<file path="src/rtl/ifetch_pkg.sv">
// Shared definitions for the instruction-fetch credit logic: FSM state
// encoding and the default buffer/in-flight limits.
package ifetch_pkg;

    typedef enum logic {
        RUN   = 1'b0,
        DRAIN = 1'b1
    } fetch_state_e;

    localparam int IBUF_DEPTH     = 8;
    localparam int IFETCH_MAX_OUT = 2;

endpackage

</file>
<file path="src/rtl/sat_updown_cnt.sv">
// Up/down counter with synchronous clear that saturates at 0 and at MAX.
// Simultaneous up and down leave the count unchanged.
module sat_updown_cnt #(
    parameter int WIDTH = 4,
    parameter int MAX   = (1 << WIDTH) - 1
) (
    input  logic             clk,
    input  logic             clr,
    input  logic             up,
    input  logic             down,
    output logic [WIDTH-1:0] count
);

    localparam logic [WIDTH-1:0] MAX_V = WIDTH'(MAX);

    always_ff @(posedge clk) begin
        if (clr) begin
            count <= '0;
        end else if (up && !down && count != MAX_V) begin
            count <= count + WIDTH'(1);
        end else if (down && !up && count != '0) begin
            count <= count - WIDTH'(1);
        end
    end

endmodule

</file>
<file path="src/rtl/fetch_credit_ctrl.sv">
// Credit-based icache fetch throttle with flush drain of stale responses.
// Optional perf counters are built when FETCH_CREDIT_PERF_EN is defined.
//
// state | meaning
// RUN   | normal operation: issue fetches against buffer credit, push returns
// DRAIN | after a flush: wait for stale in-flight returns, discard them all
module fetch_credit_ctrl
    import ifetch_pkg::*;
#(
    parameter int DEPTH   = IBUF_DEPTH,
    parameter int MAX_OUT = IFETCH_MAX_OUT
) (
    input  logic                         clk,
    input  logic                         rst,
    input  logic                         flush,
    output logic                         fetch_req,
    input  logic                         fetch_ack,
    input  logic                         icache_valid,
    output logic                         push_en,
    input  logic                         pop_en,
    output logic                         buf_flush,
    output logic [$clog2(DEPTH+1)-1:0]   occupancy,
    output logic [$clog2(MAX_OUT+1)-1:0] outstanding,
    output logic                         draining,
    output logic                         proto_err
`ifdef FETCH_CREDIT_PERF_EN
    ,
    output logic [31:0]                  perf_stall_cyc,
    output logic [31:0]                  perf_discard
`endif
);

    localparam int CW = $clog2(DEPTH + 1);
    localparam int OW = $clog2(MAX_OUT + 1);
    localparam logic [31:0] DEPTH_U   = 32'(DEPTH);
    localparam logic [31:0] MAX_OUT_U = 32'(MAX_OUT);

    fetch_state_e state, state_nxt;

    logic credit_ok;
    logic fetch_fire;
    logic ret_ok;
    logic outs_next_zero;

    // Buffer slots already promised to in-flight fetches count against credit.
    assign credit_ok = ((32'(occupancy) + 32'(outstanding)) < DEPTH_U)
                    && (32'(outstanding) < MAX_OUT_U);

    assign fetch_req  = !rst && (state == RUN) && !flush && credit_ok;
    assign push_en    = !rst && icache_valid && (state == RUN) && !flush
                     && (outstanding != '0);
    assign buf_flush  = flush;
    assign draining   = (state == DRAIN);

    assign fetch_fire = fetch_req && fetch_ack;
    assign ret_ok     = icache_valid && (outstanding != '0);

    assign outs_next_zero = (fetch_fire == ret_ok) ? (outstanding == '0)
                          : (ret_ok && outstanding == OW'(1));

    sat_updown_cnt #(
        .WIDTH (CW),
        .MAX   (DEPTH)
    ) u_occ_cnt (
        .clk   (clk),
        .clr   (rst || flush),
        .up    (push_en),
        .down  (pop_en),
        .count (occupancy)
    );

    sat_updown_cnt #(
        .WIDTH (OW),
        .MAX   (MAX_OUT)
    ) u_out_cnt (
        .clk   (clk),
        .clr   (rst),
        .up    (fetch_fire),
        .down  (ret_ok),
        .count (outstanding)
    );

    // Leaving DRAIN wins over a repeated flush: with nothing in flight there
    // is nothing left to discard and no fetch could ever be issued.
    always_comb begin
        state_nxt = state;
        case (state)
            RUN:     if (flush && !outs_next_zero) state_nxt = DRAIN;
            DRAIN:   if (outs_next_zero)           state_nxt = RUN;
            default: state_nxt = RUN;
        endcase
    end

    always_ff @(posedge clk) begin
        if (rst) begin
            state <= RUN;
        end else begin
            state <= state_nxt;
        end
    end

    always_ff @(posedge clk) begin
        if (rst) begin
            proto_err <= 1'b0;
        end else if ((icache_valid && outstanding == '0) || (fetch_ack && !fetch_req)) begin
            proto_err <= 1'b1;
        end
    end

`ifdef FETCH_CREDIT_PERF_EN
    always_ff @(posedge clk) begin
        if (rst) begin
            perf_stall_cyc <= '0;
            perf_discard   <= '0;
        end else begin
            if (state == RUN && !fetch_req) perf_stall_cyc <= perf_stall_cyc + 32'd1;
            if (state == DRAIN && icache_valid) perf_discard <= perf_discard + 32'd1;
        end
    end
`endif

endmodule

</file>
<file path="config.mk">
export PLATFORM = ihp-sg13g2
export DESIGN_NAME = fetch_credit_ctrl
export DESIGN_NICKNAME = d
export VERILOG_FILES = /design/src/rtl/ifetch_pkg.sv /design/src/rtl/sat_updown_cnt.sv /design/src/rtl/fetch_credit_ctrl.sv
export SDC_FILE = /design/constraint.sdc
export NUM_CORES = 1
export LEC_CHECK = 0
export BUFFER_PORTS_ARGS = -buffer_cell sg13g2_buf_2
export CORE_AREA = 25 25 88 91
export DETAILED_ROUTE_END_ITERATION = 10
export DIE_AREA = 0 0 113 116
export PLACE_DENSITY_LB_ADDON = 0.08
export SETUP_SLACK_MARGIN = 0.5
export SLEW_MARGIN = 20
export SYNTH_ARGS = -nofsm -noshare
export SYNTH_HDL_FRONTEND = slang
export SYNTH_HIERARCHICAL = 1
export SYNTH_SLANG_ARGS = --single-unit
export TNS_END_PERCENT = 30
</file>
<file path="constraint.sdc">
create_clock -name clk -period 1.31 [get_ports clk]
set_input_delay 0.262 -clock clk [delete_from_list [all_inputs] [get_ports clk]]
set_output_delay 0.262 -clock clk [all_outputs]
set_load 0.005 [all_outputs]
</file>
# After elaboration in Yosys (flattened, before gate mapping)
# Index checks and enable logic that the tools add are counted.
op_classes:
  add_sub_neg: 5
  n_lt_le_gt_ge: 2
  eq_ne: 4
  muxes: 8
  n_bitwise: 1
  reduce_logical: 37
op_table:
  columns: ["op", "n"]
  rows:
  - ["logical AND 1 bit", 22]
  - ["logical NOT 1 bit", 8]
  - ["two-way mux 4 bit", 2]
  - ["nonzero test 2 bit", 3]
  - ["adder 4 x 2 -> 5 bit", 1]
  - ["less-than comparator 5 x 4 -> 1 bit (second input constant)", 1]
  - ["adder 4 x 1 -> 4 bit (second input constant)", 1]
  - ["two-way mux 2 bit", 2]
  - ["inequality test 4 bit (second input constant)", 1]
  - ["nonzero test 4 bit", 1]
  - ["subtractor 4 x 1 -> 4 bit (second input constant)", 1]
  - ["two-way mux 1 bit", 3]
  - ["adder 2 x 1 -> 2 bit (second input constant)", 1]
  - ["equality test 2 x 1 -> 1 bit (second input constant)", 1]
  - ["logical NOT 2 bit", 1]
  - ["logical OR 1 bit", 2]
  - ["less-than comparator 2 bit (second input constant)", 1]
  - ["inequality test 2 bit (second input constant)", 1]
  - ["case mux 1 bit (2 select lines)", 1]
  - ["subtractor 2 x 1 -> 2 bit (second input constant)", 1]
  - ["equality test 1 bit", 1]
  - ["NOT 1 bit", 1]
word_totals:
  register_bits: 8
  inputBits: 6
  output_inout_bits: 11
  word_cells: 61

# Longest topological paths before layout
# Gate-level depths: netlist of the first run.
depth:
  word_depth: 11
  mapped_depth: 6
  ltp_nobuf: 6

# Hierarchy
# The synthesis of the first run kept the hierarchy.
modules_own_cells:
  columns: ["mod", "n_inst", "cells_per_inst", "area_each_um2", "seq_area_each_um2"]
  rows:
  - ["sat_updown_cnt (u_occ_cnt)", 1, 40, 562.5, 196.0]
  - ["fetch_credit_ctrl", 1, 19, 263.1, 98.0]
  - ["sat_updown_cnt (u_out_cnt)", 1, 15, 248.6, 98.0]

# Least setup slack after synthesis of the first run
# No wires, ideal clock.
synth_path:
  path_type: "input-to-reg"
  startpoint: "input flush"
  endpoint: "register u_occ_cnt.count[1]"
  setup_time_ps: 117
  arrival_time_ps: 1116
  required_ps: 1193
  path_slack_ps: 77
  path_stages: 6
  n_path_buf: 0
  cell_sequence: "or3_1 nor3_1 nand2b_2 and2_2 nor4_2 a21o_1"
synth_between:
  elab_chain_cells: 7
  word_cells_on_any_way: 11
  cone_classes: "mux: 1; reduce/logical: 10"
synth_rtl:
  columns: ["element", "line_no", "rtl"]
  rows:
  - ["start: declaration", "fetch_credit_ctrl.sv:15", "input logic flush,"]
  - ["logical NOT 1 bit *", "fetch_credit_ctrl.sv:50", "assign push_en = !rst && icache_valid && (state == RUN) && !flush"]
  - ["logical AND 1 bit *", "fetch_credit_ctrl.sv:50", null]
  - ["logical AND 1 bit *", "fetch_credit_ctrl.sv:51", "&& (outstanding != '0);"]
  - ["net push_en", "fetch_credit_ctrl.sv:19", "output logic push_en,"]
  - ["logical NOT 1 bit", "sat_updown_cnt.sv:21", "end else if (down && !up && count != '0) begin"]
  - ["logical AND 1 bit (2 in a row)", "sat_updown_cnt.sv:21", null]
  - ["nonzero test 2 bit (no line)", null, null]
  - ["end signal: assignment", "sat_updown_cnt.sv:20", "count <= count + WIDTH'(1);"]
  - ["end signal: assignment", "sat_updown_cnt.sv:22", "count <= count - WIDTH'(1);"]
  - ["end: declaration", "sat_updown_cnt.sv:11", "output logic [WIDTH-1:0] count"]
# Mark *: on every way through the listed nets, which the timed path passes. The rest lies on a longest branch.
# A chain may end at the register's enable or synchronous reset.

# Final worst setup path of the first run
layout_path:
  startpoint: "input flush"
  endpoint: "output push_en"
layout_between:
  elab_chain_cells: 3
layout_rtl:
  columns: ["element", "line_no"]
  rows:
  - ["logical NOT 1 bit", "fetch_credit_ctrl.sv:50"]
  - ["logical AND 1 bit", "fetch_credit_ctrl.sv:50"]
  - ["logical AND 1 bit", "fetch_credit_ctrl.sv:51"]
  - ["end: declaration", "fetch_credit_ctrl.sv:19"]
# Every way passes these cells.

==> results of run 1 <==
-- what timing repair did --
action                     CTS  global route
resized for setup            6             3
pin swaps                    3             3
setup endpoints to repair   13            15
setup buffers                4             3
-- cell type report --
class	count	area, sq um
clock buffers	3	27.2
fillers	273	2560
inverters	7	38.1
multi-input cells	55	653
flip-flops and latches	8	397
tie cells	8	58.1
repair buffers	31	274
-- state kept, by name, indices dropped and copies added, names as in the netlist --
name	count
draining	1
proto_err	1
u_occ_cnt/count	4
u_out_cnt/count	2
-- metal layers --
| layer | vias up | routed length [um] | track usage, % |
|---|---|---|---|
| Metal2 | 278 | 1340 | 6.22 |
| Metal4 | 0 | 36 | 0 |
| Metal1 | 331 | - | - |
| Metal5 | - | 0 | 0 |
| Metal3 | 10 | 998 | 4.06 |
-- logic make-up after synthesis --
kind of cell,Yosys count,synth area share (%)
simple gates,37,38.7
compound gates,15,14.2
flops,8,36.5
buf+inv,8,4.22
other cells,3,2.03
xor+xnor,2,2.70
mux,1,1.69
-- how the worst max path moves through the flow --
| stage | to | slack (ns) | depth (start not counted) |
|---|---|---|---|
| 2_1_floorplan | u_occ_cnt/count[0]$_SDFFE_PP0P_ | 0.19 | 6 |
| 3_3_place_gp | u_occ_cnt/count[2]$_SDFFE_PP0P_ | 0.08 | 7 |
| 3_5_place_dp | u_out_cnt/count[1]$_SDFFE_PP0P_ | 0.07 | 7 |
| 4_1_cts | push_en | 0.22 | 4 |
| 5_1_grt | u_occ_cnt/count[2]$_SDFFE_PP0P_ | 0.14 | 7 |
| 6_report | push_en | 0.22 | 5 |
-- worst max-delay path, cell delays in order --
cell    delay [ns]
buf_2         0.06
or3_1         0.17
nor3_2        0.14
buf_2         0.11
buf_2         0.07
-- power groups by stage --
stage	Combinational [W]	Sequential (W)	Clock, W
final	0.0000783	0.000344	0.0000953
after CTS	0.0000768	0.000344	0.0000992
after global routing	0.0000871	0.000345	0.000110
after detailed placement	0.0000709	0.000349	0
after floorplan	0.0000401	0.000351	0
after global placement	0.0000721	0.000350	0
-- through the flow --
stage	cell area, sq um	total power [W]	cells
3_3_place_gp	1320	0.000422	102
5_1_grt	1450	0.000543	112
4_1_cts	1400	0.000521	109
3_5_place_dp	1320	0.000420	102
6_report	1450	0.000518	112
2_1_floorplan	1120	0.000391	79
-- placed cells by master (no fill, tap or decap) --
master	instances
a21o_1	3
a21oi_1	10
a21oi_2	1
and2_1	1
and2_2	2
and4_1	2
buf_1	12
buf_2	21
buf_8	1
dfrbpq_1	5
dfrbpq_2	3
inv_1	7
mux2_1	1
nand2_1	1
nand2b_1	2
nand2b_2	3
nand3b_1	1
nor2_1	4
nor2_2	2
nor2b_1	2
nor3_1	3
nor3_2	3
nor4_1	3
nor4_2	4
o21ai_1	1
or2_1	1
or2_2	1
or3_1	1
or3_2	1
tiehi	8
xnor2_1	1
xor2_1	1
==> flow_summary.yaml, run 1 <==
logic_synthesis:
  synth_area_sq_um: 1070
  yosys.area.top_type: "dfrbpq_1"
  synthTopCellsByArea: "dfrbpq_1 36%, a21oi_1 8.4%, nor4_2 6.1%"
  netlist.area_leader.share_pct: 36.5
  synth_most_common_cell: "a21oi_1"
  avgSynthCellArea_sq_um: 14.5
  ys_top_cells_by_count: "10 x a21oi_1, 8 x dfrbpq_1, 7 x inv_1, 6 x nor3_1, 5 x nor2_1"
  ys_types: 28
  ys_warn_count: 5
  synthCells: 74
  yosys_most_used_dff: "dfrbpq_1"
  ys_seq_area_share_pct: 36.5
  ys_seq_elements: 8
final_layout:
  layout-drive-gt1-share_pct: 37.5
  n_antenna_cell: 0
  area_growth_pct: 34.8
  fin_util_pct: 36.1
  fin_nets: 120
placed_design:
  place_congestion: 0.486
  hpwl_um: 1840
  port_buffers: 16
  place_ws_ns: 0.0704
power:
  combinationalPowerShare_pct: 15.1
  internal_power_w: 0.000424
  p_seq_share_pct: 66.5
  vdd_drop_max_uv: 2060
  p_sw_share_pct: 18.1
  p_sw_w: 0.0000938
  clock_power_share_pct: 18.4
  p_per_area_nw_per_um2: 358
  power_leakage_nw: 164
hold_path:
  min_to: "proto_err$_SDFFE_PP0P_"
  min_from: "fetch_ack"
  hold_class: "primary input to flop"
  holdPathStages: 3
timing:
  worstMarginPinSlew_ns: 0.257
  relSlewSlack_pct: 89.7
  setup_ws_ns: 0.224
  tns_ns: 0
  finalSetupViolations: 0
  worst_hold_slack_ns: 0.308
  max_freq_ghz: 0.921
  maxSlewViolCount: 0
  clock_skew_ns: 0.000521
  rsz0062_at_grt: "true"
  finalHoldViolCount: 0
  fanout_violations: 0
  finalCritPeriodShare_pct: 82.9
  period_needed_ns: 1.09
worst_setup_path:
  worstReg2RegStart: "draining$_SDFF_PP0_"
  path_max_fanout: 3
  required_ns: 1.05
  crit_type: "primary input to output pin"
  reg2reg_depth: 7
  cp.arrival_ns: 0.82
  crit_path_end_kind: "output pin"
  rrSetupSlack_ns: 0.23
  worstSetupStartpoint: "flush"
  r2r-end: "u_occ_cnt/count[2]$_SDFFE_PP0P_"
  start_kind: "primary input"
cts:
  clock-sinks: 8
  clock_latency_ns: 0.15
  cts_buffers: 3
  clkTransAtPathRegs_ns: 0.05
  root_buffer: "buf_2"
  cts_tree: "built"
  htreeDepth: 1
  clock_path_buffers: 2
  holdBufCountCts: 0
die:
  start_util_pct: 26.8
  rows: 17
  core_area_sq_um: 4010
  die_area_sq_um: 13100
  io_pins: 17
  die_w_um: 113
  tap_cells: 0
  fp.dieH_um: 116
grt:
  grtUsageTotal_pct: 2.52
  grt_overflow: 0
  grt_pass1_vias: 593
  grt_pass1_wl_um: 3560
  antenna_found_initial: 0
  grt_max_degree: 9
detailed_routing:
  wire_per_inst_um: 21.2
  drt_iter0_markers: 31
  vias_per_cell: 5.53
  ant_nets: 0
  firstDrtPassIters: 4
  num_vias: 619
  drc: 0
  wirelength_um: 2370
flow_run:
  maxCapViolCount: 0
outcome:
  status: "complete, no violations"
Power figures use the tool's default switching activity.
==> inputs of run 2 (changes only) <==
clock period = 1 ns   (was 1.31 ns; I/O delays follow)
==> flow_summary.yaml, run 2 (synthesis results as in run 1) <==
worst_setup_path:
  crit_path_end_kind: "flop"
  path_max_fanout: 3
  crit_chain: "or3_1 > buf_2 > nor4_2 > and2_2 > nand2b_2 > and2_1 > nor4_2"
  crit_type: "flop to flop"
  path_buf_inv: 1
  cp.arrival_ns: 1.15
  cp_slowest_cell: "dfrbpq_1"
  start_kind: "flop"
  path_delay_family: "simple AND/OR/NAND/NOR gates"
  max_stage_delay_ns: 0.19
  cpMostUsedCell: "nor4_2"
  required_ns: 1.03
grt:
  grt_overflow: 0
  grt_pass1_wl_um: 4280
  grtUsageTotal_pct: 2.96
  grt_max_degree: 8
  grt_pass1_vias: 703
  antenna_found_initial: 0
detailed_routing:
  wirelength_um: 2590
  vias_per_cell: 5.24
  drt_iter0_markers: 55
  drc: 0
  wire_per_inst_um: 20.4
  ant_nets: 0
  num_vias: 665
  firstDrtPassIters: 4
cts:
  clock_latency_ns: 0.16
  cts_tree: "built"
  holdBufCountCts: 0
  clkTransAtPathRegs_ns: 0.06
  clock-sinks: 8
  root_buffer: "buf_2"
  htreeDepth: 1
  clock_path_buffers: 2
  cts_buffers: 3
die:
  start_util_pct: 26.8
  fp.dieH_um: 116
  io_pins: 17
  core_area_sq_um: 4010
  rows: 17
  tap_cells: 0
  die_w_um: 113
  die_area_sq_um: 13100
placed_design:
  port_buffers: 16
  place_area_sq_um: 1440
  place_ws_ns: -0.219
  hpwl_um: 2020
  place_congestion: 0.488
final_layout:
  mostFrequentLayoutCells: "21 x buf_1, 16 x buf_2, 8 x tiehi, 8 x buf_8"
  top_regs: "u_occ_cnt/count x4, u_out_cnt/count x2"
  final_area_sq_um: 1790
  final_common_cell: "buf_1"
  layout-drive-gt1-share_pct: 40.2
  fin_nets: 134
  n_antenna_cell: 0
  regMostFlops: "u_occ_cnt/count"
  area_growth_pct: 66.9
  largest_reg_flops: 4
power:
  p_per_area_nw_per_um2: 423
  p_seq_share_pct: 59.7
  internal_power_w: 0.000613
  power_leakage_nw: 151
  p_sw_share_pct: 19.1
  power_w: 0.000758
  clock_power_share_pct: 19.6
  combinationalPowerShare_pct: 20.7
  p_sw_w: 0.000145
  vdd_drop_max_uv: 2610
timing:
  finalSetupViolations: 8
  maxSlewViolCount: 0
  rsz0062_at_grt: "true"
  worst_hold_slack_ns: 0.230
  relSlewSlack_pct: 90.9
  finalCritPeriodShare_pct: 112
  fanout_violations: 0
  clock_skew_ns: 0.0100
  finalHoldViolCount: 0
  period_needed_ns: 1.12
  max_freq_ghz: 0.893
  worstMarginPinSlew_ns: 0.227
  setup_ws_ns: -0.120
hold_path:
  hold_class: "primary input to flop"
flow_run:
  maxCapViolCount: 0
outcome:
  violations: "setup timing"
  status: "finished, violations left"
## run 2: worst register-to-register path, stage by stage (launching register included)
cell and delay (ns):
dfrbpq_1 0.19, or3_1 0.15, buf_2 0.09, nor4_2 0.13, and2_2 0.15, nand2b_2 0.06, and2_1 0.10, nor4_2 0.12
## run 2: what timing repair did
item                                    in CTS  in global routing
endpoints found under the setup margin      19                 19
setup buffers                                4                  1
resized for setup                           21                 11
pin swaps                                    7                  6
## run 2: final cells by class
type	count	area, sq um
Multi-Input combinational cell	55	660
Inverter	7	38.1
Timing Repair Buffer	45	602
Sequential cell	8	399
Clock buffer	4	34.5
Fill cell	256	2220
Tie cell	8	58.1
## run 2: layer usage
metal | routed length [um] | GRT usage, % | up-vias
Metal1 | - | - | 360
Metal2 | 1450 | 7.21 | 299
Metal3 | 1110 | 4.84 | 6
Metal4 | 31 | 0 | 0
Metal5 | 0 | 0 | -
## run 2: stage by stage
| stage | utilization [%] | instances | TNS, ns |
|---|---|---|---|
| final | 44.7 | 127 | -0.773 |
| after floorplan | - | 79 | -0.297 |
| after global routing | 44.7 | 127 | -1.54 |
| after CTS | 42.1 | 126 | -0.689 |
| after detailed placement | 35.8 | 118 | -1.11 |
| after global placement | 35.8 | 118 | -1.08 |
## run 2: path summary, 6_finish.rpt
check	startpoint	endpoint	slack, ns	cells after the start
setup / recovery	draining$_SDFF_PP0_	u_out_cnt/count[1]$_SDFFE_PP0P_	-0.12	7
hold / removal	fetch_ack	proto_err$_SDFFE_PP0P_	0.23	3
setup reg to reg	draining$_SDFF_PP0_	u_out_cnt/count[1]$_SDFFE_PP0P_	-0.12	7
hold reg to reg	proto_err$_SDFFE_PP0P_	proto_err$_SDFFE_PP0P_	0.34	2
## run 2: power groups by stage
stage	clock, W	combinational (W)	sequential (W)
6_report	0.000149	0.000157	0.000452
5_1_grt	0.000174	0.000171	0.000452
4_1_cts	0.000156	0.000141	0.000450
3_5_place_dp	0	0.000105	0.000455
3_3_place_gp	0	0.000107	0.000455
2_1_floorplan	0	0.0000525	0.000460
==> inputs of run 3 (changes only) <==
PLACE_DENSITY_LB_ADDON = default   (was 0.08)
clock period = 1.2 ns   (was 1 ns; I/O delays follow)
==> flow_summary.yaml, run 3 (synthesis results as in run 1) <==
grt:
  grt_overflow: 0
  grt_pass1_vias: 642
  antenna_found_initial: 0
  grt_max_degree: 9
  grt_pass1_wl_um: 3950
  grtUsageTotal_pct: 2.72
timing:
  fanout_violations: 0
  finalHoldViolCount: 0
  relSlewSlack_pct: 88.5
  period_needed_ns: 1.14
  worstMarginPinSlew_ns: 0.289
  setup_ws_ns: 0.0619
  max_freq_ghz: 0.879
  finalSetupViolations: 0
  rsz0062_at_grt: "true"
  maxSlewViolCount: 0
  finalCritPeriodShare_pct: 94.8
  tns_ns: 0
  clock_skew_ns: 0.000540
detailed_routing:
  ant_nets: 0
  num_vias: 636
  firstDrtPassIters: 4
  wirelength_um: 2540
  wire_per_inst_um: 22.2
  drt_iter0_markers: 113
  drc: 0
  vias_per_cell: 5.58
worst_setup_path:
  required_ns: 1.22
  crit_type: "flop to flop"
  crit_path_end_kind: "flop"
  reg2reg_depth: 7
  cp.arrival_ns: 1.16
  start_kind: "flop"
  path_max_fanout: 3
final_layout:
  fin_nets: 122
  fin_cells: 114
  area_growth_pct: 35.3
  top_regs: "u_occ_cnt/count x4, u_out_cnt/count x2"
  mostFrequentLayoutCells: "22 x buf_2, 14 x buf_1, 8 x a21oi_1, 8 x tiehi"
  final_common_cell: "buf_2"
  layout-drive-gt1-share_pct: 36.8
  regMostFlops: "u_occ_cnt/count"
  fill_cells: 267
  fin_util_pct: 36.2
  n_antenna_cell: 0
  largest_reg_flops: 4
die:
  tap_cells: 0
  start_util_pct: 26.8
  rows: 17
  core_area_sq_um: 4010
  fp.dieH_um: 116
  die_area_sq_um: 13100
  io_pins: 17
  die_w_um: 113
placed_design:
  port_buffers: 16
  place_ws_ns: -0.0417
  dp_cells: 105
  hpwl_um: 1960
  place_congestion: 0.487
power:
  p_sw_w: 0.000114
  combinationalPowerShare_pct: 15.2
  vdd_drop_max_uv: 3340
  clock_power_share_pct: 19.6
  power_leakage_nw: 165
  p_per_area_nw_per_um2: 395
  p_seq_share_pct: 65.2
  p_sw_share_pct: 19.8
  internal_power_w: 0.000461
outcome:
  status: "complete, no violations"
cts:
  root_buffer: "buf_2"
  clock-sinks: 8
  clock_latency_ns: 0.16
  clock_path_buffers: 2
  cts_tree: "built"
  cts_buffers: 3
  clkTransAtPathRegs_ns: 0.05
  htreeDepth: 1
hold_path:
  holdPathStages: 3
  hold_class: "primary input to flop"
flow_run:
  maxCapViolCount: 0
run 3: cell types whose count changed in the layout (fill, tap and decap cells not counted), moves of 3 or more:
cell      change
buf_8         -8
buf_1         -7
buf_2         +6
buf_16        -3
dfrbpq_1      +3
dfrbpq_2      -3
run 3: repair_timing:
| action | CTS | global route |
|---|---|---|
| setup buffers | 3 | 3 |
| resized for setup | 6 | 3 |
| hold buffers | 0 | 0 |
| endpoints found under the setup margin | 17 | 18 |
| pin swaps | 4 | 3 |
run 3: cell type report:
cell class                      count  area, sq um  share of cell area [%]
Tie cell                            8         58.1                    4.00
Inverter                            7         38.1                    2.62
Multi-Input combinational cell     55          662                    45.6
Sequential cell                     8          394                    27.1
Timing Repair Buffer               33          274                    18.9
Clock buffer                        3         27.2                    1.87
run 3: per-stage QoR:
step	hold WS [ns]	area, sq um	power [W]
floorplan	0.287	1120	0.000426
global placement	0.301	1340	0.000459
detailed placement	0.303	1340	0.000460
CTS	0.260	1420	0.000575
global route	0.265	1450	0.000598
finish	0.265	1450	0.000575
run 3: power groups by stage:
stage | logic (W) | clock network (W) | registers (W)
2_1_floorplan | 0.0000437 | 0 | 0.000383
3_3_place_gp | 0.0000792 | 0 | 0.000380
3_5_place_dp | 0.0000805 | 0 | 0.000380
4_1_cts | 0.0000842 | 0.000117 | 0.000374
5_1_grt | 0.0000976 | 0.000125 | 0.000375
6_report | 0.0000876 | 0.000112 | 0.000375
run 3: worst paths after layout:
path,from,to,slack [ns]
min reg2reg,proto_err$_SDFFE_PP0P_,proto_err$_SDFFE_PP0P_,0.31
max reg2reg,draining$_SDFF_PP0_,u_out_cnt/count[1]$_SDFFE_PP0P_,0.06
min,fetch_ack,proto_err$_SDFFE_PP0P_,0.26
max,draining$_SDFF_PP0_,u_out_cnt/count[1]$_SDFFE_PP0P_,0.06
run 3: worst max-delay path, cell delays in order (launching register included):
cell      delay [ns]
dfrbpq_2        0.19
or3_1           0.15
buf_1           0.09
nor4_2          0.10
and2_1          0.15
nand2b_1        0.10
a21oi_1         0.09
nor4_2          0.14
run 3: routing by layer:
| metal | part of all wire (%) | global-route usage [%] | wire, um |
|---|---|---|---|
| Metal2 | 58 | 7.77 | 1470 |
| Metal3 | 36 | 3.56 | 902 |
| Metal4 | 6.4 | 0 | 161 |
| Metal5 | 0 | 0 | 0 |
